Note: the PDK is modified. The flow below ran on ASAP7 with modified .lib files, in which the cells' delays, pin capacitances and power were randomly rescaled. The results are therefore not those of the original ASAP7. The other PDK files (.lef, .gds, wire RC) are unchanged.

$ cat src/rtl/osd_regs_pkg.sv
// Shared definitions for the OSD register bank: register offsets, field positions,
// commit FSM encoding and the live-overlay struct. Optional feature macro: OSD_IRQ_EN.
package osd_regs_pkg;

  localparam logic [7:0] OFF_CTRL      = 8'h00;
  localparam logic [7:0] OFF_POS       = 8'h04;
  localparam logic [7:0] OFF_COLOR     = 8'h08;
  localparam logic [7:0] OFF_STATUS    = 8'h0C;
  localparam logic [7:0] OFF_FRAME_CNT = 8'h10;
  localparam logic [7:0] OFF_IRQ_EN    = 8'h14;
  localparam logic [7:0] OFF_VERSION   = 8'h18;
  localparam logic [7:0] OFF_TEXT_PTR  = 8'h1C;
  localparam logic [7:0] OFF_TEXT_DATA = 8'h20;

  localparam int CTRL_EN_BIT       = 0;
  localparam int CTRL_COMMIT_BIT   = 1;
  localparam int STATUS_PEND_BIT   = 0;
  localparam int STATUS_FDONE_BIT  = 1;
  localparam int IRQ_EN_FDONE_BIT  = 1;

  localparam int POS_W   = 16;
  localparam int COLOR_W = 24;
  localparam int ALPHA_W = 8;

  localparam logic [31:0] VERSION_DEFAULT = 32'h0001_0000;

  typedef enum logic [0:0] {
    ST_IDLE    = 1'b0,
    ST_PENDING = 1'b1
  } commit_state_t;

  typedef struct packed {
    logic               en;
    logic [POS_W-1:0]   x;
    logic [POS_W-1:0]   y;
    logic [COLOR_W-1:0] color;
    logic [ALPHA_W-1:0] alpha;
  } osd_live_t;

endpackage

$ cat src/rtl/osd_shadow_ctrl.sv
// Commit FSM for the OSD overlay: a commit request arms PENDING, and the next frame start
// copies the staging set into the live set. Current state is exposed on o_state.
module osd_shadow_ctrl
  import osd_regs_pkg::*;
(
  input  logic          i_clk,
  input  logic          i_rst_n,
  input  logic          i_commit,
  input  logic          i_frame_start,
  input  osd_live_t     i_stage,
  output osd_live_t     o_live,
  output logic          o_pending,
  output commit_state_t o_state
);

  commit_state_t r_state;
  osd_live_t     r_live;

  // A commit arriving together with a frame start only arms the FSM; the copy
  // waits for the following frame start so the frame sees a consistent set.
  always_ff @(posedge i_clk) begin
    if (!i_rst_n) begin
      r_state <= ST_IDLE;
      r_live  <= '0;
    end else begin
      case (r_state)
        ST_IDLE: begin
          if (i_commit) r_state <= ST_PENDING;
        end
        ST_PENDING: begin
          if (i_frame_start) begin
            r_live  <= i_stage;
            r_state <= ST_IDLE;
          end
        end
        default: r_state <= ST_IDLE;
      endcase
    end
  end

  assign o_live    = r_live;
  assign o_pending = (r_state == ST_PENDING);
  assign o_state   = r_state;

endmodule

$ cat src/rtl/osd_reg_bank.sv
// OSD register bank behind the AXI4-Lite adapter: staging/live overlay registers, frame counter,
// W1C frame_done status and an auto-incrementing text RAM write port. Macro OSD_IRQ_EN adds IRQ_EN/irq_o.
module osd_reg_bank
  import osd_regs_pkg::*;
#(
  parameter int          TEXT_AW = 8,
  parameter int          DEC_W   = 8,
  parameter logic [31:0] VERSION = VERSION_DEFAULT
) (
  input  logic               aclk,
  input  logic               aresetn,
  input  logic               mem_wr_valid,
  input  logic [31:0]        mem_wr_addr,
  input  logic [31:0]        mem_wr_data,
  input  logic [31:0]        mem_rd_addr,
  output logic [31:0]        mem_rd_data,
  input  logic               frame_start_i,
  output logic               osd_en_o,
  output logic [15:0]        osd_x_o,
  output logic [15:0]        osd_y_o,
  output logic [23:0]        osd_color_o,
  output logic [7:0]         osd_alpha_o,
  output logic               text_we_o,
  output logic [TEXT_AW-1:0] text_addr_o,
  output logic [31:0]        text_data_o,
  output logic               irq_o
);

  logic [DEC_W-1:0] w_wr_off;
  logic [DEC_W-1:0] w_rd_off;
  logic             w_wr_ctrl;
  logic             w_wr_pos;
  logic             w_wr_color;
  logic             w_wr_status;
  logic             w_wr_tptr;
  logic             w_wr_tdata;
  logic             w_commit;
  logic             w_pending;
  logic             w_irq_en;
  logic [31:0]      w_rd_data;
  osd_live_t        w_live;
  commit_state_t    w_commit_state;
  logic             w_unused;

  osd_live_t          r_stage;
  logic [31:0]        r_frame_cnt;
  logic               r_frame_done;
  logic [TEXT_AW-1:0] r_text_ptr;
  logic               r_text_we;
  logic [TEXT_AW-1:0] r_text_addr;
  logic [31:0]        r_text_data;

  assign w_wr_off    = mem_wr_addr[DEC_W-1:0];
  assign w_rd_off    = mem_rd_addr[DEC_W-1:0];
  assign w_wr_ctrl   = mem_wr_valid && (w_wr_off == DEC_W'(OFF_CTRL));
  assign w_wr_pos    = mem_wr_valid && (w_wr_off == DEC_W'(OFF_POS));
  assign w_wr_color  = mem_wr_valid && (w_wr_off == DEC_W'(OFF_COLOR));
  assign w_wr_status = mem_wr_valid && (w_wr_off == DEC_W'(OFF_STATUS));
  assign w_wr_tptr   = mem_wr_valid && (w_wr_off == DEC_W'(OFF_TEXT_PTR));
  assign w_wr_tdata  = mem_wr_valid && (w_wr_off == DEC_W'(OFF_TEXT_DATA));
  assign w_commit    = w_wr_ctrl && mem_wr_data[CTRL_COMMIT_BIT];

  always_ff @(posedge aclk) begin
    if (!aresetn) begin
      r_stage      <= '0;
      r_frame_cnt  <= '0;
      r_frame_done <= 1'b0;
      r_text_ptr   <= '0;
      r_text_we    <= 1'b0;
      r_text_addr  <= '0;
      r_text_data  <= '0;
    end else begin
      if (w_wr_ctrl) r_stage.en <= mem_wr_data[CTRL_EN_BIT];
      if (w_wr_pos) begin
        r_stage.x <= mem_wr_data[15:0];
        r_stage.y <= mem_wr_data[31:16];
      end
      if (w_wr_color) begin
        r_stage.color <= mem_wr_data[23:0];
        r_stage.alpha <= mem_wr_data[31:24];
      end
      if (frame_start_i) r_frame_cnt <= r_frame_cnt + 32'd1;
      // A new frame outranks a software clear landing on the same edge.
      if (frame_start_i) begin
        r_frame_done <= 1'b1;
      end else if (w_wr_status && mem_wr_data[STATUS_FDONE_BIT]) begin
        r_frame_done <= 1'b0;
      end
      r_text_we <= w_wr_tdata;
      if (w_wr_tdata) begin
        r_text_addr <= r_text_ptr;
        r_text_data <= mem_wr_data;
        r_text_ptr  <= r_text_ptr + TEXT_AW'(1);
      end else if (w_wr_tptr) begin
        r_text_ptr <= mem_wr_data[TEXT_AW-1:0];
      end
    end
  end

`ifdef OSD_IRQ_EN
  logic r_irq_en;
  logic r_irq;

  always_ff @(posedge aclk) begin
    if (!aresetn) begin
      r_irq_en <= 1'b0;
      r_irq    <= 1'b0;
    end else begin
      if (mem_wr_valid && (w_wr_off == DEC_W'(OFF_IRQ_EN))) begin
        r_irq_en <= mem_wr_data[IRQ_EN_FDONE_BIT];
      end
      r_irq <= r_frame_done && r_irq_en;
    end
  end

  assign w_irq_en = r_irq_en;
  assign irq_o    = r_irq;
`else
  assign w_irq_en = 1'b0;
  assign irq_o    = 1'b0;
`endif

  osd_shadow_ctrl u_shadow (
    .i_clk         (aclk),
    .i_rst_n       (aresetn),
    .i_commit      (w_commit),
    .i_frame_start (frame_start_i),
    .i_stage       (r_stage),
    .o_live        (w_live),
    .o_pending     (w_pending),
    .o_state       (w_commit_state)
  );

  always_comb begin
    w_rd_data = '0;
    case (w_rd_off)
      DEC_W'(OFF_CTRL):      w_rd_data[CTRL_EN_BIT] = r_stage.en;
      DEC_W'(OFF_POS):       w_rd_data = {r_stage.y, r_stage.x};
      DEC_W'(OFF_COLOR):     w_rd_data = {r_stage.alpha, r_stage.color};
      DEC_W'(OFF_STATUS): begin
        w_rd_data[STATUS_PEND_BIT]  = w_pending;
        w_rd_data[STATUS_FDONE_BIT] = r_frame_done;
      end
      DEC_W'(OFF_FRAME_CNT): w_rd_data = r_frame_cnt;
`ifdef OSD_IRQ_EN
      DEC_W'(OFF_IRQ_EN):    w_rd_data[IRQ_EN_FDONE_BIT] = w_irq_en;
`endif
      DEC_W'(OFF_VERSION):   w_rd_data = VERSION;
      DEC_W'(OFF_TEXT_PTR):  w_rd_data[TEXT_AW-1:0] = r_text_ptr;
      default:               w_rd_data = '0;
    endcase
  end

  assign mem_rd_data = w_rd_data;
  assign osd_en_o    = w_live.en;
  assign osd_x_o     = w_live.x;
  assign osd_y_o     = w_live.y;
  assign osd_color_o = w_live.color;
  assign osd_alpha_o = w_live.alpha;
  assign text_we_o   = r_text_we;
  assign text_addr_o = r_text_addr;
  assign text_data_o = r_text_data;

  assign w_unused = &{1'b0, mem_wr_addr[31:DEC_W], mem_rd_addr[31:DEC_W], w_commit_state, w_irq_en};

endmodule
$ cat config.mk
export PLATFORM = asap7
export DESIGN_NAME = osd_reg_bank
export DESIGN_NICKNAME = d
export VERILOG_FILES = /design/src/rtl/osd_regs_pkg.sv /design/src/rtl/osd_shadow_ctrl.sv /design/src/rtl/osd_reg_bank.sv
export SDC_FILE = /design/constraint.sdc
export NUM_CORES = 1
export LEC_CHECK = 0
export ABC_AREA = 1
export BUFFER_PORTS_ARGS = -buffer_cell BUFx2_ASAP7_75t_R
export CAP_MARGIN = 20
export CORE_ASPECT_RATIO = 1.25
export CORE_MARGIN = 1
export CORE_UTILIZATION = 55
export CORNER = TC
export DETAILED_ROUTE_END_ITERATION = 10
export GPL_TIMING_DRIVEN = 0
export PLACE_DENSITY_LB_ADDON = 0.05
export SLEW_MARGIN = 10
export SYNTH_ARGS = -nofsm -noshare
export SYNTH_HDL_FRONTEND = slang
export SYNTH_SLANG_ARGS = --single-unit
export TC_NLDM_LIB_FILES = /design/modified/asap7sc7p5t_AO_RVT_TT_nldm_211120.lib /design/modified/asap7sc7p5t_INVBUF_RVT_TT_nldm_220122.lib /design/modified/asap7sc7p5t_OA_RVT_TT_nldm_211120.lib /design/modified/asap7sc7p5t_SIMPLE_RVT_TT_nldm_211120.lib /design/modified/asap7sc7p5t_SEQ_RVT_TT_nldm_220123.lib
$ cat constraint.sdc
# times in ps, capacitances in fF
create_clock -name aclk -period 720 [get_ports aclk]
set_clock_uncertainty 15 [all_clocks]
set_input_delay 108 -clock aclk [delete_from_list [all_inputs] [get_ports aclk]]
set_output_delay 108 -clock aclk [all_outputs]
set_load 2 [all_outputs]
$ cat asap7_excerpts/config.mk
# From asap7/config.mk (excerpt)
# The design's config.mk overrides what is set with ?=.
export DONT_USE_CELLS          = *x1p*_ASAP7* *xp*_ASAP7*
export DONT_USE_CELLS          += SDF* ICG*
export IO_PLACER_H             ?= M4
export IO_PLACER_V             ?= M5
export PLACE_DENSITY ?= 0.60
export MIN_ROUTING_LAYER       ?= M2
export MIN_CLK_ROUTING_LAYER   ?= M4
export MAX_ROUTING_LAYER       ?= M7
$ cat asap7_excerpts/tech.lef
# From asap7/lef/asap7_tech_1x_201209.lef (excerpt)
LAYER M1
  TYPE ROUTING ;
  DIRECTION VERTICAL ;
  PITCH 0.036 ;
  WIDTH 0.018 ;
END M1
LAYER M2
  TYPE ROUTING ;
  DIRECTION HORIZONTAL ;
  WIDTH 0.018 ;
  PITCH 0.045 0.036 ;
END M2
LAYER M3
  TYPE ROUTING ;
  DIRECTION VERTICAL ;
  PITCH 0.036 ;
  WIDTH 0.018 ;
END M3
LAYER M4
  TYPE ROUTING ;
  DIRECTION HORIZONTAL ;
  PITCH 0.048 ;
  WIDTH 0.024 ;
END M4
LAYER M5
  TYPE ROUTING ;
  DIRECTION VERTICAL ;
  PITCH 0.048 ;
  WIDTH 0.024 ;
END M5
LAYER M6
  TYPE ROUTING ;
  DIRECTION HORIZONTAL ;
  PITCH 0.064 ;
  WIDTH 0.032 ;
END M6
LAYER M7
  TYPE ROUTING ;
  DIRECTION VERTICAL ;
  PITCH 0.064 ;
  WIDTH 0.032 ;
  TYPE ROUTING ;
  DIRECTION VERTICAL ;
END M7
# From asap7/lef/asap7sc7p5t_28_R_1x_220121a.lef (excerpt)
SITE asap7sc7p5t
  CLASS CORE ;
  SIZE 0.054 BY 0.270 ;
END asap7sc7p5t
$ cat asap7_excerpts/setRC.tcl
# From asap7/setRC.tcl (excerpt)
# Resistance in kohm and capacitance in fF, per um of wire. Final timing uses extracted values instead.
set_layer_rc -layer M2 -resistance 4.62311E-02 -capacitance 1.84542E-01
set_layer_rc -layer M3 -resistance 3.63251E-02 -capacitance 1.53955E-01
set_layer_rc -layer M4 -resistance 2.03083E-02 -capacitance 1.89434E-01
set_layer_rc -layer M5 -resistance 1.93005E-02 -capacitance 1.71593E-01
set_layer_rc -layer M6 -resistance 1.18619E-02 -capacitance 1.76146E-01
set_layer_rc -layer M7 -resistance 1.25311E-02 -capacitance 1.47030E-01
set_wire_rc -signal -resistance 3.23151E-02 -capacitance 1.73323E-01
set_wire_rc -clock -resistance 5.13971E-02 -capacitance 1.44549E-01
$ cat asap7_excerpts/modified/cells.lib
/* modified .lib: these are not the original PDK's values */
/* Excerpt of the modified library that the flow read. Cells: for some kinds of gate, the type with
   the most total area after synthesis of the first run. It also covers part of the worst setup path
   after synthesis of the first run. Some of that path's arcs have their delay table, with only the
   index points near the path's slews and loads. Of an arc's conditions, only those that set its
   delay on the path are kept. The other tables are samples, cut to their first index points. Units
   and nominal conditions, the same in each file, are given once. Other cells, attributes and tables
   are omitted. */
/* /design/modified/asap7sc7p5t_AO_RVT_TT_nldm_211120.lib (modified) */
library (asap7sc7p5t_AO_RVT_TT_nldm_211120) {
  delay_model : table_lookup;
  capacitive_load_unit (1,ff);
  leakage_power_unit : "1pW";
  time_unit : "1ps";
  voltage_unit : "1V";
  input_threshold_pct_fall : 50;
  input_threshold_pct_rise : 50;
  nom_voltage : 0.7;
  output_threshold_pct_fall : 50;
  output_threshold_pct_rise : 50;
  slew_lower_threshold_pct_fall : 10;
  slew_lower_threshold_pct_rise : 10;
  slew_upper_threshold_pct_fall : 90;
  slew_upper_threshold_pct_rise : 90;
  lu_table_template (delay_template_7x7_x1) {
    variable_1 : input_net_transition;
    variable_2 : total_output_net_capacitance;
  }
  cell (AO221x2_ASAP7_75t_R) {
    area : 0.16038;
    pin (Y) {
      direction : output;
      function : "(A1 * A2) + (B1 * B2) + (C)";
      max_capacitance : 92.16;
      timing () {
        related_pin : "A2";
        timing_sense : positive_unate;
        timing_type : combinational;
        when : "(A1 * !B1 * !B2 * !C)";
        cell_rise (delay_template_7x7_x1) {
          index_1 ("5, 10");
          index_2 ("1.44, 2.88");
          values ( \
            "28.1076, 31.8833", \
            "29.17, 32.9479" \
          );
        }
      }
    }
    pin (A1) {
      direction : input;
      capacitance : 0.494918;
    }
    pin (A2) {
      direction : input;
      capacitance : 0.458991;
    }
    pin (B1) {
      direction : input;
      capacitance : 0.543437;
    }
    pin (B2) {
      direction : input;
      capacitance : 0.508952;
    }
    pin (C) {
      direction : input;
      capacitance : 0.505347;
    }
  }
  cell (AOI21x1_ASAP7_75t_R) {
    area : 0.11664;
    leakage_power () {
      value : 106.646;
    }
    pin (Y) {
      direction : output;
      function : "(!A1 * !B) + (!A2 * !B)";
      max_capacitance : 23.04;
    }
    pin (A1) {
      direction : input;
      capacitance : 1.16815;
    }
    pin (A2) {
      direction : input;
      capacitance : 1.01145;
    }
    pin (B) {
      direction : input;
      capacitance : 1.19109;
    }
  }
}
/* /design/modified/asap7sc7p5t_INVBUF_RVT_TT_nldm_220122.lib (modified) */
library (asap7sc7p5t_INVBUF_RVT_TT_nldm_211120) {
  lu_table_template (delay_template_7x7_x1) {
    variable_1 : input_net_transition;
    variable_2 : total_output_net_capacitance;
  }
  power_lut_template (power_template_7x7_x1) {
    variable_1 : input_transition_time;
    variable_2 : total_output_net_capacitance;
  }
  cell (BUFx2_ASAP7_75t_R) {
    area : 0.0729;
    leakage_power () {
      value : 73.67;
    }
    pin (Y) {
      direction : output;
      function : "A";
      max_capacitance : 92.16;
    }
    pin (A) {
      direction : input;
      capacitance : 0.598392;
    }
  }
  cell (BUFx6f_ASAP7_75t_R) {
    area : 0.1458;
    pin (Y) {
      direction : output;
      function : "A";
      max_capacitance : 184.32;
      timing () {
        related_pin : "A";
        timing_sense : positive_unate;
        timing_type : combinational;
        cell_fall (delay_template_7x7_x1) {
          index_1 ("5, 10, 20");
          index_2 ("5.76, 11.52");
          values ( \
            "19.7337, 23.8319", \
            "21.7305, 25.8369", \
            "25.592, 29.6989" \
          );
        }
      }
    }
    pin (A) {
      direction : input;
      capacitance : 1.34721;
    }
  }
  cell (INVx1_ASAP7_75t_R) {
    area : 0.04374;
    leakage_power () {
      value : 41.4386;
    }
    pin (Y) {
      direction : output;
      function : "!A";
      max_capacitance : 46.08;
      internal_power () {
        related_pin : "A";
        rise_power (power_template_7x7_x1) {
          index_1 ("5, 10");
          index_2 ("0.72, 1.44");
          values ( \
            "0.124008, 0.127252", \
            "0.118562, 0.121623" \
          );
        }
      }
    }
    pin (A) {
      direction : input;
      capacitance : 0.681921;
    }
  }
  cell (INVx8_ASAP7_75t_R) {
    area : 0.1458;
    pin (Y) {
      direction : output;
      function : "!A";
      max_capacitance : 368.64;
      timing () {
        related_pin : "A";
        timing_sense : negative_unate;
        timing_type : combinational;
        cell_rise (delay_template_7x7_x1) {
          index_1 ("10, 20, 40");
          index_2 ("5.76, 11.52, 23.04");
          values ( \
            "5.79851, 7.79458, 11.7444", \
            "7.62929, 10.2102, 14.2926", \
            "10.2259, 13.6944, 18.9779" \
          );
        }
      }
    }
    pin (A) {
      direction : input;
      capacitance : 5.07163;
    }
  }
}
/* /design/modified/asap7sc7p5t_OA_RVT_TT_nldm_211120.lib (modified) */
library (asap7sc7p5t_OA_RVT_TT_nldm_211120) {
  lu_table_template (delay_template_7x7_x1) {
    variable_1 : input_net_transition;
    variable_2 : total_output_net_capacitance;
  }
  power_lut_template (power_template_7x7_x1) {
    variable_1 : input_transition_time;
    variable_2 : total_output_net_capacitance;
  }
  cell (OA21x2_ASAP7_75t_R) {
    area : 0.10206;
    leakage_power () {
      value : 88.911;
    }
    pin (Y) {
      direction : output;
      function : "(A1 * B) + (A2 * B)";
      max_capacitance : 92.16;
      timing () {
        related_pin : "A1";
        timing_sense : positive_unate;
        timing_type : combinational;
        cell_rise (delay_template_7x7_x1) {
          index_1 ("5, 10");
          index_2 ("1.44, 2.88");
          values ( \
            "17.2486, 20.2644", \
            "18.4923, 21.5061" \
          );
        }
      }
      internal_power () {
        related_pin : "B";
        when : "(!A1 * A2)";
        rise_power (power_template_7x7_x1) {
          index_1 ("5, 10, 20");
          index_2 ("1.44, 2.88");
          values ( \
            "0.147604, 0.154736", \
            "0.144457, 0.151375", \
            "0.140901, 0.144103" \
          );
        }
      }
    }
    pin (A1) {
      direction : input;
      capacitance : 0.665621;
    }
    pin (A2) {
      direction : input;
      capacitance : 0.701869;
    }
    pin (B) {
      direction : input;
      capacitance : 0.687185;
    }
  }
}
/* /design/modified/asap7sc7p5t_SIMPLE_RVT_TT_nldm_211120.lib (modified) */
library (asap7sc7p5t_SIMPLE_RVT_TT_nldm_211120) {
  lu_table_template (delay_template_7x7_x1) {
    variable_1 : input_net_transition;
    variable_2 : total_output_net_capacitance;
  }
  cell (AND3x1_ASAP7_75t_R) {
    area : 0.08748;
    leakage_power () {
      value : 41.3116;
    }
    pin (Y) {
      direction : output;
      function : "(A * B * C)";
      max_capacitance : 46.08;
      timing () {
        related_pin : "A";
        timing_sense : positive_unate;
        timing_type : combinational;
        cell_rise (delay_template_7x7_x1) {
          index_1 ("5, 10, 20");
          index_2 ("0.72, 1.44");
          values ( \
            "27.8171, 32.6207", \
            "29.4627, 34.3264", \
            "33.1027, 37.8266" \
          );
        }
      }
    }
    pin (A) {
      direction : input;
      capacitance : 0.57796;
    }
    pin (B) {
      direction : input;
      capacitance : 0.541955;
    }
    pin (C) {
      direction : input;
      capacitance : 0.541244;
    }
  }
  cell (NAND2x1_ASAP7_75t_R) {
    area : 0.08748;
    leakage_power () {
      value : 62.9525;
    }
    pin (Y) {
      direction : output;
      function : "(!A) + (!B)";
      max_capacitance : 46.08;
      timing () {
        related_pin : "A";
        timing_sense : negative_unate;
        timing_type : combinational;
        cell_rise (delay_template_7x7_x1) {
          index_1 ("5, 10, 20");
          index_2 ("0.72, 1.44, 2.88");
          values ( \
            "7.99037, 10.2728, 14.7246", \
            "9.31123, 11.6686, 16.1055", \
            "12.128, 14.441, 18.9328" \
          );
        }
      }
    }
    pin (A) {
      direction : input;
      capacitance : 1.28724;
    }
    pin (B) {
      direction : input;
      capacitance : 1.28743;
    }
  }
  cell (NOR2x1_ASAP7_75t_R) {
    area : 0.08748;
    leakage_power () {
      value : 43.4933;
    }
    pin (Y) {
      direction : output;
      function : "(!A * !B)";
      max_capacitance : 46.08;
      timing () {
        related_pin : "A";
        timing_sense : negative_unate;
        timing_type : combinational;
        cell_rise (delay_template_7x7_x1) {
          index_1 ("5, 10, 20");
          index_2 ("0.72, 1.44");
          values ( \
            "9.11622, 11.872", \
            "10.5931, 13.3707", \
            "12.938, 16.0287" \
          );
        }
      }
    }
    pin (A) {
      direction : input;
      capacitance : 1.39189;
    }
    pin (B) {
      direction : input;
      capacitance : 1.41388;
    }
  }
  cell (OR3x1_ASAP7_75t_R) {
    area : 0.08748;
    leakage_power () {
      value : 46.4297;
    }
    pin (Y) {
      direction : output;
      function : "(A) + (B) + (C)";
      max_capacitance : 46.08;
      timing () {
        related_pin : "A";
        timing_sense : positive_unate;
        timing_type : combinational;
        cell_fall (delay_template_7x7_x1) {
          index_1 ("5, 10, 20");
          index_2 ("0.72, 1.44, 2.88");
          values ( \
            "18.7944, 21.4185, 25.7546", \
            "19.5535, 22.1783, 26.5007", \
            "21.6488, 24.2673, 28.5844" \
          );
        }
      }
    }
    pin (A) {
      direction : input;
      capacitance : 0.644745;
    }
    pin (B) {
      direction : input;
      capacitance : 0.602838;
    }
    pin (C) {
      direction : input;
      capacitance : 0.603149;
    }
  }
  cell (TIELOx1_ASAP7_75t_R) {
    area : 0.04374;
    leakage_power () {
      value : 1.04302;
    }
    pin (L) {
      direction : output;
      function : "0";
    }
  }
  cell (XOR2x2_ASAP7_75t_R) {
    area : 0.16038;
    leakage_power () {
      value : 102.897;
    }
    pin (Y) {
      direction : output;
      function : "(A * !B) + (!A * B)";
      max_capacitance : 92.16;
      timing () {
        related_pin : "A";
        timing_sense : positive_unate;
        timing_type : combinational;
        when : "!B";
        cell_rise (delay_template_7x7_x1) {
          index_1 ("5, 10, 20");
          index_2 ("1.44, 2.88, 5.76");
          values ( \
            "22.8453, 26.7198, 33.36", \
            "24.0417, 27.9135, 34.5536", \
            "26.26, 30.1138, 36.7307" \
          );
        }
      }
    }
    pin (A) {
      direction : input;
      capacitance : 1.01292;
    }
    pin (B) {
      direction : input;
      capacitance : 1.06923;
    }
  }
}
/* /design/modified/asap7sc7p5t_SEQ_RVT_TT_nldm_220123.lib (modified) */
library (asap7sc7p5t_SEQ_RVT_TT_nldm_220123) {
  lu_table_template (delay_template_7x7) {
    variable_1 : input_net_transition;
    variable_2 : total_output_net_capacitance;
  }
  power_lut_template (passive_power_template_7x1) {
    variable_1 : input_transition_time;
  }
  cell (DFFHQNx1_ASAP7_75t_R) {
    area : 0.2916;
    leakage_power () {
      value : 202.169;
    }
    pin (QN) {
      direction : output;
      function : "IQN";
      max_capacitance : 46.08;
      timing () {
        related_pin : "CLK";
        timing_sense : non_unate;
        timing_type : rising_edge;
        cell_rise (delay_template_7x7) {
          index_1 ("5, 10, 20");
          index_2 ("0.72, 1.44, 2.88");
          values ( \
            "55.7939, 61.5926, 71.0369", \
            "57.8474, 63.6527, 73.0991", \
            "61.7248, 67.5318, 76.9771" \
          );
        }
      }
    }
    pin (CLK) {
      direction : input;
      capacitance : 0.479483;
      internal_power () {
        when : "(!D * !QN)";
        fall_power (passive_power_template_7x1) {
          index_1 ("5, 10");
          values ( \
            "0.332825, 0.330835" \
          );
        }
      }
    }
    pin (D) {
      direction : input;
      capacitance : 0.56441;
    }
    ff (IQN,IQNN) {
      clocked_on : "CLK";
      next_state : "!D";
    }
  }
}
The following results are with the modified .lib, not the original.
# The excerpt's cells in the synthesized netlist of the first run
# cell_type n area_um2
set synth_cells_by_type {}
lappend synth_cells_by_type {DFFHQNx1 213 62.111}
lappend synth_cells_by_type {OA21x2 218 22.249}
lappend synth_cells_by_type {INVx1 273 11.941}
lappend synth_cells_by_type {NAND2x1 126 11.022}
lappend synth_cells_by_type {OR3x1 92 8.048}
lappend synth_cells_by_type {BUFx2 54 3.937}
lappend synth_cells_by_type {AOI21x1 22 2.566}
lappend synth_cells_by_type {NOR2x1 24 2.100}
lappend synth_cells_by_type {AO221x2 10 1.604}
lappend synth_cells_by_type {AND3x1 8 0.700}
lappend synth_cells_by_type {XOR2x2 4 0.642}
lappend synth_cells_by_type {BUFx6f 2 0.292}
lappend synth_cells_by_type {INVx8 1 0.146}
lappend synth_cells_by_type {TIELOx1 1 0.044}
lappend synth_cells_by_type {{other types (17)} 206 23.634}
lappend synth_cells_by_type {{all cells} 1254 151.034}

# Worst setup path after synthesis of the first run, arc by arc
# Ideal clock, no wire load.
dict set report synth_path_start {
  path_type {input to output}
  port_arrival_ps 108.0
}
# cell_type pins edges input_slew_ps load_fF cell_delay_ps out_arrival_ps
set synth_path_arcs {}
lappend synth_path_arcs {OR2x2 {A to Y} {fall to fall} 0.0 1.28 15.7 123.7}
lappend synth_path_arcs {OR3x1 {A to Y} {fall to fall} 7.8 1.35 21.5 145.2}
lappend synth_path_arcs {BUFx6f {A to Y} {fall to fall} 11.8 6.98 23.3 168.6}
lappend synth_path_arcs {OR3x2 {A to Y} {fall to fall} 13.8 2.62 27.8 196.4}
lappend synth_path_arcs {BUFx12f {A to Y} {fall to fall} 13.6 16.68 25.6 222.0}
lappend synth_path_arcs {INVx8 {A to Y} {fall to rise} 16.9 7.39 7.7 229.8}
lappend synth_path_arcs {BUFx12f {A to Y} {rise to rise} 8.9 4.83 17.6 247.4}
lappend synth_path_arcs {AO221x2 {A2 to Y} {rise to rise} 9.4 2.00 30.5 277.9}
dict set report synth_path_end {
  arrival_ps 277.9
  required_time_ps 597.0
  slack_ps 319.1
}

The following results are with the modified .lib, not the original.
==> results of run 1 <==
-- final timing paths --
| check | startpoint | endpoint | slack, ps | cells after the start |
|---|---|---|---|---|
| worst max-delay path | mem_rd_addr[0] | mem_rd_data[5] | 254 | 10 |
| worst min register to register | text_data_o[11] | text_data_o[11] | 52 | 2 |
| worst min-delay path | mem_wr_data[27] | r_stage[3] | 6 | 2 |
| worst max register to register | r_frame_cnt[5] | r_frame_cnt[18] | 429 | 6 |
-- through the flow --
| stage | power, mW | utilization | setup WS, ps |
|---|---|---|---|
| floorplan | 0.230 | - | 319 |
| global placement | 0.242 | 0.623 | 261 |
| detailed placement | 0.242 | 0.623 | 260 |
| CTS | 0.463 | 0.646 | 260 |
| global route | 0.475 | 0.647 | 250 |
| finish | 0.464 | 0.647 | 254 |
-- critical path: stages --
cell and delay [ps]:
BUFx2 20, NOR2x1 12, INVx1 8, OR3x1 27, NOR2x1 23, INVx2 20
BUFx3 46, OAI22x1 17, OR3x2 27, BUFx2 24
-- logic make-up after synthesis --
| family | after synthesis |
|---|---|
| buffers and inverters | 358 |
| other | 1 |
| and+or+nand+nor | 293 |
| xor gates and xnor gates | 4 |
| AOI/OAI and AO/OA | 385 |
| DFF | 213 |
-- sequential cells by signal (all words and copies together), names as in the netlist --
name and count:
text_data_o 32, text_we_o 1, r_frame_done 1, u_shadow.o_live 65, r_text_ptr 8, r_frame_cnt 32, u_shadow.o_pending 1, text_addr_o 8
r_stage 65
-- power by group --
| group | internal [mW] | switching [mW] | total, mW | leakage, nW |
|---|---|---|---|---|
| logic | 0.00919 | 0.0207 | 0.0300 | 74.5 |
| registers | 0.203 | 0.00101 | 0.204 | 41.0 |
| clock network | 0.102 | 0.127 | 0.230 | 4.33 |
-- cell usage after synthesis --
master / n / area [um2]
AO21x1: 15 / 1.31
NOR3x1: 2 / 0.321
BUFx2: 54 / 3.94
OA21x2: 218 / 22.2
AO221x2: 10 / 1.60
OA211x2: 67 / 7.81
INVx8: 1 / 0.146
BUFx6f: 2 / 0.292
OR4x1: 19 / 1.94
OAI22x1: 19 / 2.77
OAI21x1: 27 / 3.15
DFFHQNx1: 213 / 62.1
AO221x1: 2 / 0.292
BUFx4f: 4 / 0.467
XOR2x2: 4 / 0.642
BUFx3: 15 / 1.31
INVx2: 6 / 0.350
AND2x2: 2 / 0.175
NAND3x1: 7 / 1.12
AOI211x1: 1 / 0.175
BUFx12f: 3 / 0.787
OR2x2: 6 / 0.525
NOR2x1: 24 / 2.10
NAND2x1: 126 / 11.0
OR3x2: 7 / 0.714
AOI21x1: 22 / 2.57
TIELOx1: 1 / 0.0437
AND3x1: 8 / 0.700
AO21x2: 4 / 0.408
OR3x1: 92 / 8.05
INVx1: 273 / 11.9
-- area by class of cell --
cell class,instances,area [um2]
fill,1617,95.6
multi-input combinational,682,69.6
sequential,213,62.1
timing repair buffer,192,14.0
inverter,280,12.4
buffer,78,6.79
clock buffer,41,6.04
tap,136,3.97
clock inverter,1,0.0729
tie,1,0.0437
-- routing by layer --
layer  track usage  routed length [um]
M4          0.0303                 431
M7               0                   0
M2           0.302                1430
M3           0.286                1990
M6               0                   0
M5          0.0329                 141
==> results_dict.tcl, run 1 <==
set metrics [dict create \
    status "complete, no violations" \
    synth-compound-area-share 0.280 \
    syn_area_per_cell_um2 0.120 \
    route.detailed.drc 0 \
    layout-drive-gt1-share 0.428 \
    vias 11761 \
    yosys.area_share.simple 0.177 \
    required_ps 597 \
    antenna_cells 0 \
    coreArea_um2 271 \
    peakVddDrop_uv 1110 \
    end_kind "output pin" \
    synth_fa_ha_area_frac 0 \
    nets 1571 \
    synth_cell_type_count 31 \
    synth-seq-area-share 0.411 \
    timing.fmax_ghz 2.15 \
    tightest_slew_ps 108 \
    final_area_um2 175 \
    cts_resized 0 \
    numCtsBuffers 23 \
    syn_to_final_growth_pct 15.9 \
    cts_tree "done" \
    grt_max_degree 13 \
    hp-class "input port to register" \
    p_leak_nw 120 \
    setup_viol 0 \
    start_util 0.558 \
    htree_levels 1 \
    powerDensity_mw_per_mm2 2650 \
    track_usage 0.135 \
    vias_per_cell 7.24 \
    synth_xor_area_frac 0.00425 \
    ant_nets 0 \
    maxCapViolCount 0 \
    layout_commonest_cell "INVx1" \
    grt_pass1_wl_um 5870 \
    hold_violations 0 \
    synth_comb_area_leader "compound AO/OA/AOI/OAI gates" \
    stdcell_count 1624 \
    relSlewSlack 0.663 \
    tns_ps 0 \
    cts_buffer_depth 3 \
    post-cts-setup-buffer-count 0 \
    dp_hpwl_um 3110 \
    portBuffers 187 \
    grt-ovfl-total 0 \
    final.min_clock_period_ps 466 \
    synth.cell_area_um2 151 \
    die_width_um 16.8 \
    final_cell_mix "INVx1 (273), BUFx2 (255), OA21x2 (218), DFFHQNx1 (213), NAND2x1 (126)" \
    drv_slew 0 \
    ys.warnings.count 1 \
    die_h_um 20.5 \
    clockRootBuffer "BUFx4" \
    syn_inst 1254 \
    cts_sinks 213 \
    ys_ff_latch 213 \
    clkLatencyLatePin_ps 111 \
    crit_fanout 10 \
    dr.pass1.iters 4 \
    wl_per_cell_um 2.46 \
    synth_nets 1354 \
    whs_ps 5.52 \
    rsz0062_at_grt "false" \
    fp-row-count 68 \
    drt_wl_total_um 3990 \
    die-area_um2 345 \
    cp.arrival_ps 343 \
    placed_area_um2 169 \
    dp_cells 1577 \
    worstSetupStartpointType "input port" \
    criticalPathCategory "input port to output pin" \
    drt_first_iter_violations 242 \
    ios 239 \
    grt_pass1_vias 10790 \
    finalCritPeriodShare 0.647 \
    path_clk_slew_ps 20 \
    postCtsHoldBufs 0 \
    gp_congestion 0.606 \
]
(Power assumes the default switching activity.)
==> run 2: changes to the inputs <==
--- a/config.mk
+++ b/config.mk
@@ -10,7 +10,7 @@
 export CAP_MARGIN = 20
 export CORE_ASPECT_RATIO = 1.25
 export CORE_MARGIN = 1
-export CORE_UTILIZATION = 55
+export CORE_UTILIZATION = 51
 export CORNER = TC
 export DETAILED_ROUTE_END_ITERATION = 10
 export GPL_TIMING_DRIVEN = 0
==> constraint.sdc (replaced) <==
# times in ps, capacitances in fF
create_clock -name aclk -period 380 [get_ports aclk]
set_clock_uncertainty 15 [all_clocks]
set_input_delay 57 -clock aclk [delete_from_list [all_inputs] [get_ports aclk]]
set_output_delay 57 -clock aclk [all_outputs]
set_load 2 [all_outputs]
The following results are with the modified .lib, not the original.
==> run 2 against run 1 <==
Compared with the run above:
- routed wire length grew 6.3%
- total power is 99% higher
- combinational power is 140% higher
- register-to-register slack got worse by 330 ps
- worst setup slack worse by 240 ps
- via count rose by 4.8%
- sequential power grew 90%
- worst hold slack got worse by 1.3 ps
- flip-flop and latch count is the same
- die area up 7.0%
- critical path depth is 5 lower
- non-clock buffer count is 140 higher
==> results_dict.tcl, run 2 (synthesis results as in run 1) <==
set metrics [dict create \
    status "complete, no violations" \
    reg2reg_to "r_frame_cnt[18]" \
    criticalPathCategory "register to output pin" \
    rsz0062_at_grt "false" \
    tns_ps 0 \
    relSlewSlack 0.646 \
    layout_commonest_cell "BUFx2" \
    powerDensity_mw_per_mm2 4960 \
    setup_viol 0 \
    final_cell_mix "BUFx2 (387), INVx1 (273), OA21x2 (218), DFFHQNx1 (213), NAND2x1 (126)" \
    reg2reg_depth 6 \
    cts_tree "done" \
    hold_end "r_frame_done" \
    r2r-start "r_frame_cnt[5]" \
    route.detailed.drc 0 \
    portBuffers 187 \
    hold_violations 0 \
    drv_slew 0 \
    dp_hpwl_um 3150 \
    die_width_um 17.4 \
    critPathSlowestCell "DFFHQNx1" \
    clockRootBuffer "BUFx4" \
    fp-row-count 70 \
    vias 12328 \
    total_power_mw 0.923 \
    hp-start "mem_wr_addr[1]" \
    post-cts-setup-buffer-count 0 \
    cp_top_family "flip-flops" \
    stdcell_count 1763 \
    end_kind "output pin" \
    maxCapViolCount 0 \
    dr.pass1.iters 6 \
    hp-class "input port to register" \
    cp.arrival_ps 295 \
    die-area_um2 369 \
    final_util 0.641 \
    rrSetupSlack_ps 95 \
    start_util 0.521 \
    grt_max_degree 14 \
    finalCritPeriodShare 0.966 \
    coreArea_um2 290 \
    clkLatencyLatePin_ps 111 \
    tightest_slew_ps 113 \
    drt_first_iter_violations 214 \
    crit_fanout 5 \
    cts_buffer_depth 3 \
    wl_per_cell_um 2.41 \
    layout-drive-gt1-share 0.476 \
    grt-ovfl-total 0 \
    cts_sinks 213 \
    nets 1712 \
    critPathBufInv 2 \
    numCtsBuffers 24 \
    path_clk_slew_ps 18 \
    timing.fmax_ghz 2.72 \
    ios 239 \
    final.min_clock_period_ps 367 \
    whs_path_depth 5 \
    track_usage 0.134 \
    crit_path_frequent_cell "NAND2x1" \
    grt_pass1_vias 11531 \
    antenna_cells 0 \
    cp_cell_sequence "INVx1 -> NAND2x1 -> NAND2x1 -> OR4x1 -> BUFx2" \
    drt_wl_total_um 4240 \
    p_leak_nw 127 \
    gp_congestion 0.592 \
    required_ps 308 \
    peakVddDrop_uv 2360 \
    vias_per_cell 6.99 \
    syn_to_final_growth_pct 23.0 \
    worstSetupStartpointType "register" \
    dp_cells 1581 \
    htree_levels 1 \
    die_h_um 21.2 \
    ant_nets 0 \
    slowest_delay_ps 87 \
    grt_pass1_wl_um 6250 \
]
-- run 2: changes by cell type in the layout (fill, tap and decap cells not counted) --
cell    change
BUFx8       -3
BUFx10      +5
INVx3       -1
INVx5       +1
BUFx24      +1
BUFx2     +132
-- run 2: worst max path at each step --
stage / start / slack [ps] / endpoint / cells past startpoint
final: r_text_ptr[0] / 13 / mem_rd_data[0] / 5
after global routing: r_text_ptr[0] / 2 / mem_rd_data[0] / 5
after floorplan: mem_rd_addr[6] / 81 / mem_rd_data[10] / 8
after global placement: mem_rd_addr[0] / 21 / mem_rd_data[2] / 10
after CTS: r_frame_cnt[16] / 11 / mem_rd_data[16] / 5
after detailed placement: mem_rd_addr[0] / 21 / mem_rd_data[2] / 10
-- run 2: layout make-up --
cell class              count  area [um2]
flip-flops and latches    213        62.1
clock inverters             1       0.102
repair buffers            332        24.2
clock buffers              36        6.39
inverters                 280        12.4
tie cells                   1      0.0437
well taps                 140        4.08
plain buffers              78        6.79
multi-input cells         682        69.6
fillers                  1710         104
-- run 2: metrics by stage --
stage	instance area, um2	hold slack, ps	setup WS (ps)
after detailed placement	169	51.8	21.2
after CTS	186	0.0691	10.7
after global routing	186	0.583	2.21
after global placement	169	51.8	21.5
after floorplan	151	45.4	81.1
final	186	4.17	12.9
-- run 2: tightest hold or removal path: stages --
cell and delay (ps):
BUFx2 16, OR3x1 20, OR4x1 17, NAND2x1 7
AOI21x1 10
-- run 2: layer usage --
metal,GRT usage,vias up,wire [um]
M1,-,4777,-
M2,0.301,6647,1550
M3,0.288,769,2120
M4,0.0308,135,435
M5,0.0306,0,137
M6,0,0,0
M7,0,-,0
-- run 2: repair_timing --
action | CTS | global route
hold buffers | 142 | 3
resized for setup | 0 | 0
hold endpoints to repair | 123 | 4
-- run 2: power by group --
part,total [mW],internal (mW),switching [mW]
logic,0.0716,0.0266,0.0449
clock network,0.463,0.217,0.246
registers,0.388,0.386,0.00199
total,0.923,0.629,0.293
==> run 3: changes to the inputs <==
--- a/config.mk
+++ b/config.mk
@@ -10,13 +10,14 @@
 export CAP_MARGIN = 20
 export CORE_ASPECT_RATIO = 1.25
 export CORE_MARGIN = 1
-export CORE_UTILIZATION = 51
+export CORE_UTILIZATION = 55
 export CORNER = TC
 export DETAILED_ROUTE_END_ITERATION = 10
 export GPL_TIMING_DRIVEN = 0
 export PLACE_DENSITY_LB_ADDON = 0.05
-export SLEW_MARGIN = 10
 export SYNTH_ARGS = -nofsm -noshare
 export SYNTH_HDL_FRONTEND = slang
+export SYNTH_HIERARCHICAL = 1
+export SYNTH_MINIMUM_KEEP_SIZE = 0
 export SYNTH_SLANG_ARGS = --single-unit
 export TC_NLDM_LIB_FILES = /design/modified/asap7sc7p5t_AO_RVT_TT_nldm_211120.lib /design/modified/asap7sc7p5t_INVBUF_RVT_TT_nldm_220122.lib /design/modified/asap7sc7p5t_OA_RVT_TT_nldm_211120.lib /design/modified/asap7sc7p5t_SIMPLE_RVT_TT_nldm_211120.lib /design/modified/asap7sc7p5t_SEQ_RVT_TT_nldm_220123.lib
==> constraint.sdc (replaced) <==
# times in ps, capacitances in fF
create_clock -name aclk -period 375 [get_ports aclk]
set_clock_uncertainty 15 [all_clocks]
set_input_delay 56.25 -clock aclk [delete_from_list [all_inputs] [get_ports aclk]]
set_output_delay 56.25 -clock aclk [all_outputs]
set_load 2 [all_outputs]
The following results are with the modified .lib, not the original.
==> run 3 against run 2 <==
Compared with the run above:
- synthesized cell count rose by 8.1%
- first-iteration DRC count fell by 23%
- worst setup slack got worse by 1.3 ps
- register-to-register slack got worse by 16 ps
- final cell count rose by 6.1%
- routed wire length rose by 1.4%
- worst hold slack improved by 4.6 ps
- clock-buffer cell count rose by 2
- highest routed layer unchanged
- sequential share of layout area fell by 3.1 points
==> results_dict.tcl, run 3 <==
set metrics [dict create \
    status "complete, no violations" \
    rsz0062_at_grt "false" \
    htree_levels 1 \
    nets 1814 \
    fp-row-count 72 \
    p_leak_nw 137 \
    grt_max_degree 15 \
    tns_ps 0 \
    route.detailed.drc 0 \
    maxCapViolCount 0 \
    numCtsBuffers 23 \
    clkLatencyLatePin_ps 108 \
    cp_cell_sequence "INVx1 -> NAND2x1 -> NAND2x1 -> AO21x1 -> BUFx2" \
    critPathSlowestCell "DFFHQNx2" \
    drt_wl_total_um 4300 \
    peakVddDrop_uv 3040 \
    end_kind "output pin" \
    clockRootBuffer "BUFx4" \
    syn_to_final_growth_pct 20.2 \
    critPathBufInv 2 \
    cts_sinks 213 \
    dr.pass1.iters 4 \
    pre_cts_ws_ps 27.0 \
    grt-ovfl-total 0 \
    postLayoutSetupSlackWorst_ps 11.6 \
    cp_top_family "flip-flops" \
    worstSetupStartpointType "register" \
    vias 13134 \
    timing.fmax_ghz 2.75 \
    final.min_clock_period_ps 363 \
    wl_m4_um 408 \
    wl_m2_um 1590 \
    die_width_um 17.7 \
    antenna_cells 0 \
    crit_path_frequent_cell "NAND2x1" \
    hp-class "input port to register" \
    setup_viol 0 \
    stdcell_count 1871 \
    grt_pass1_wl_um 6500 \
    grt_pass1_vias 11858 \
    layout-drive-gt1-share 0.398 \
    drv_slew 0 \
    track_usage 0.132 \
    relSlewSlack 0.733 \
    tightest_slew_ps 85.6 \
    wl_per_cell_um 2.30 \
    syn_inst 1356 \
    cts_tree "done" \
    vias_per_cell 7.02 \
    hold_violations 0 \
    slowest_delay_ps 87 \
    gp_congestion 0.592 \
    required_ps 304 \
    powerDensity_mw_per_mm2 4500 \
    dp_hpwl_um 3290 \
    synth.cell_area_um2 170 \
    die_h_um 21.7 \
    syn_area_per_cell_um2 0.126 \
    ios 239 \
    die-area_um2 385 \
    portBuffers 188 \
    cp.arrival_ps 292 \
    ant_nets 0 \
    synth_nets 1456 \
    coreArea_um2 305 \
    crit_fanout 5 \
    start_util 0.558 \
    final_cell_mix "BUFx2 (371), INVx1 (250), DFFHQNx1 (211), OA21x2 (142), NAND2x1 (112)" \
    dp_cells 1688 \
    drt_first_iter_violations 165 \
    criticalPathCategory "register to output pin" \
    m3WireLength_um 2170 \
    ys.warnings.count 33 \
    layout_commonest_cell "BUFx2" \
    finalCritPeriodShare 0.969 \
    cts_buffer_depth 3 \
    path_clk_slew_ps 18 \
]
==> run 3: timing repair <==
action	CTS	global route
hold buffers	145	0
pin swaps	0	0
cloned	0	0
setup buffers	0	1
endpoints found under the hold margin	138	0
setup endpoints to repair	2	3
resized for setup	1	3
==> run 3: final timing paths <==
| kind | cells after the start | to | slack, ps | start |
|---|---|---|---|---|
| hold / removal | 5 | r_frame_cnt[13] | 9 | frame_start_i |
| setup reg to reg | 7 | r_frame_cnt[27] | 78 | r_frame_cnt[5] |
| hold reg to reg | 3 | u_shadow/o_live[35] | 49 | u_shadow/o_live[35] |
| setup / recovery | 5 | mem_rd_data[14] | 12 | r_frame_cnt[14] |
==> run 3: stage by stage <==
stage | util | cell area [um2] | hold slack (ps) | power, mW
after detailed placement | 0.617 | 188 | 49.0 | 0.483
after floorplan | - | 170 | 38.3 | 0.461
after CTS | 0.670 | 205 | 3.57 | 0.923
after global placement | 0.617 | 188 | 48.7 | 0.483
final | 0.671 | 205 | 8.75 | 0.921
after global routing | 0.671 | 205 | 3.33 | 0.947
==> run 3: cell type report <==
cell class                 instances  area [um2]
tie                                1      0.0437
multi-input combinational        783        84.8
sequential                       213        62.1
clock buffer                      38        5.98
fill                            1640         101
tap                              144        4.20
buffer                            98        11.8
timing repair buffer             334        24.4
inverter                         260        11.6
==> run 3: per-layer routing <==
metal / vias to the layer above / track usage / part of all wire
M2: 7059 / 0.302 / 0.37
M7: - / 0 / 0
M3: 795 / 0.281 / 0.50
M1: 5133 / - / -
M6: 0 / 0 / 0
M5: 0 / 0.0287 / 0.030
M4: 147 / 0.0282 / 0.095
==> run 3: worst reg2reg max path, stage by stage, from the launching register on <==
cell and delay, ps:
DFFHQNx1 92, NOR2x1 39, NAND2x1 24, NOR2x1 16
NAND2x1 36, OR2x2 33, OAI21x1 10, AOI21x1 13
==> run 3: power breakdown <==
part           leakage [nW]  internal [mW]  switching [mW]
clock                  4.32          0.198           0.239
combinational          91.1         0.0288          0.0631
sequential             41.1          0.391         0.00182
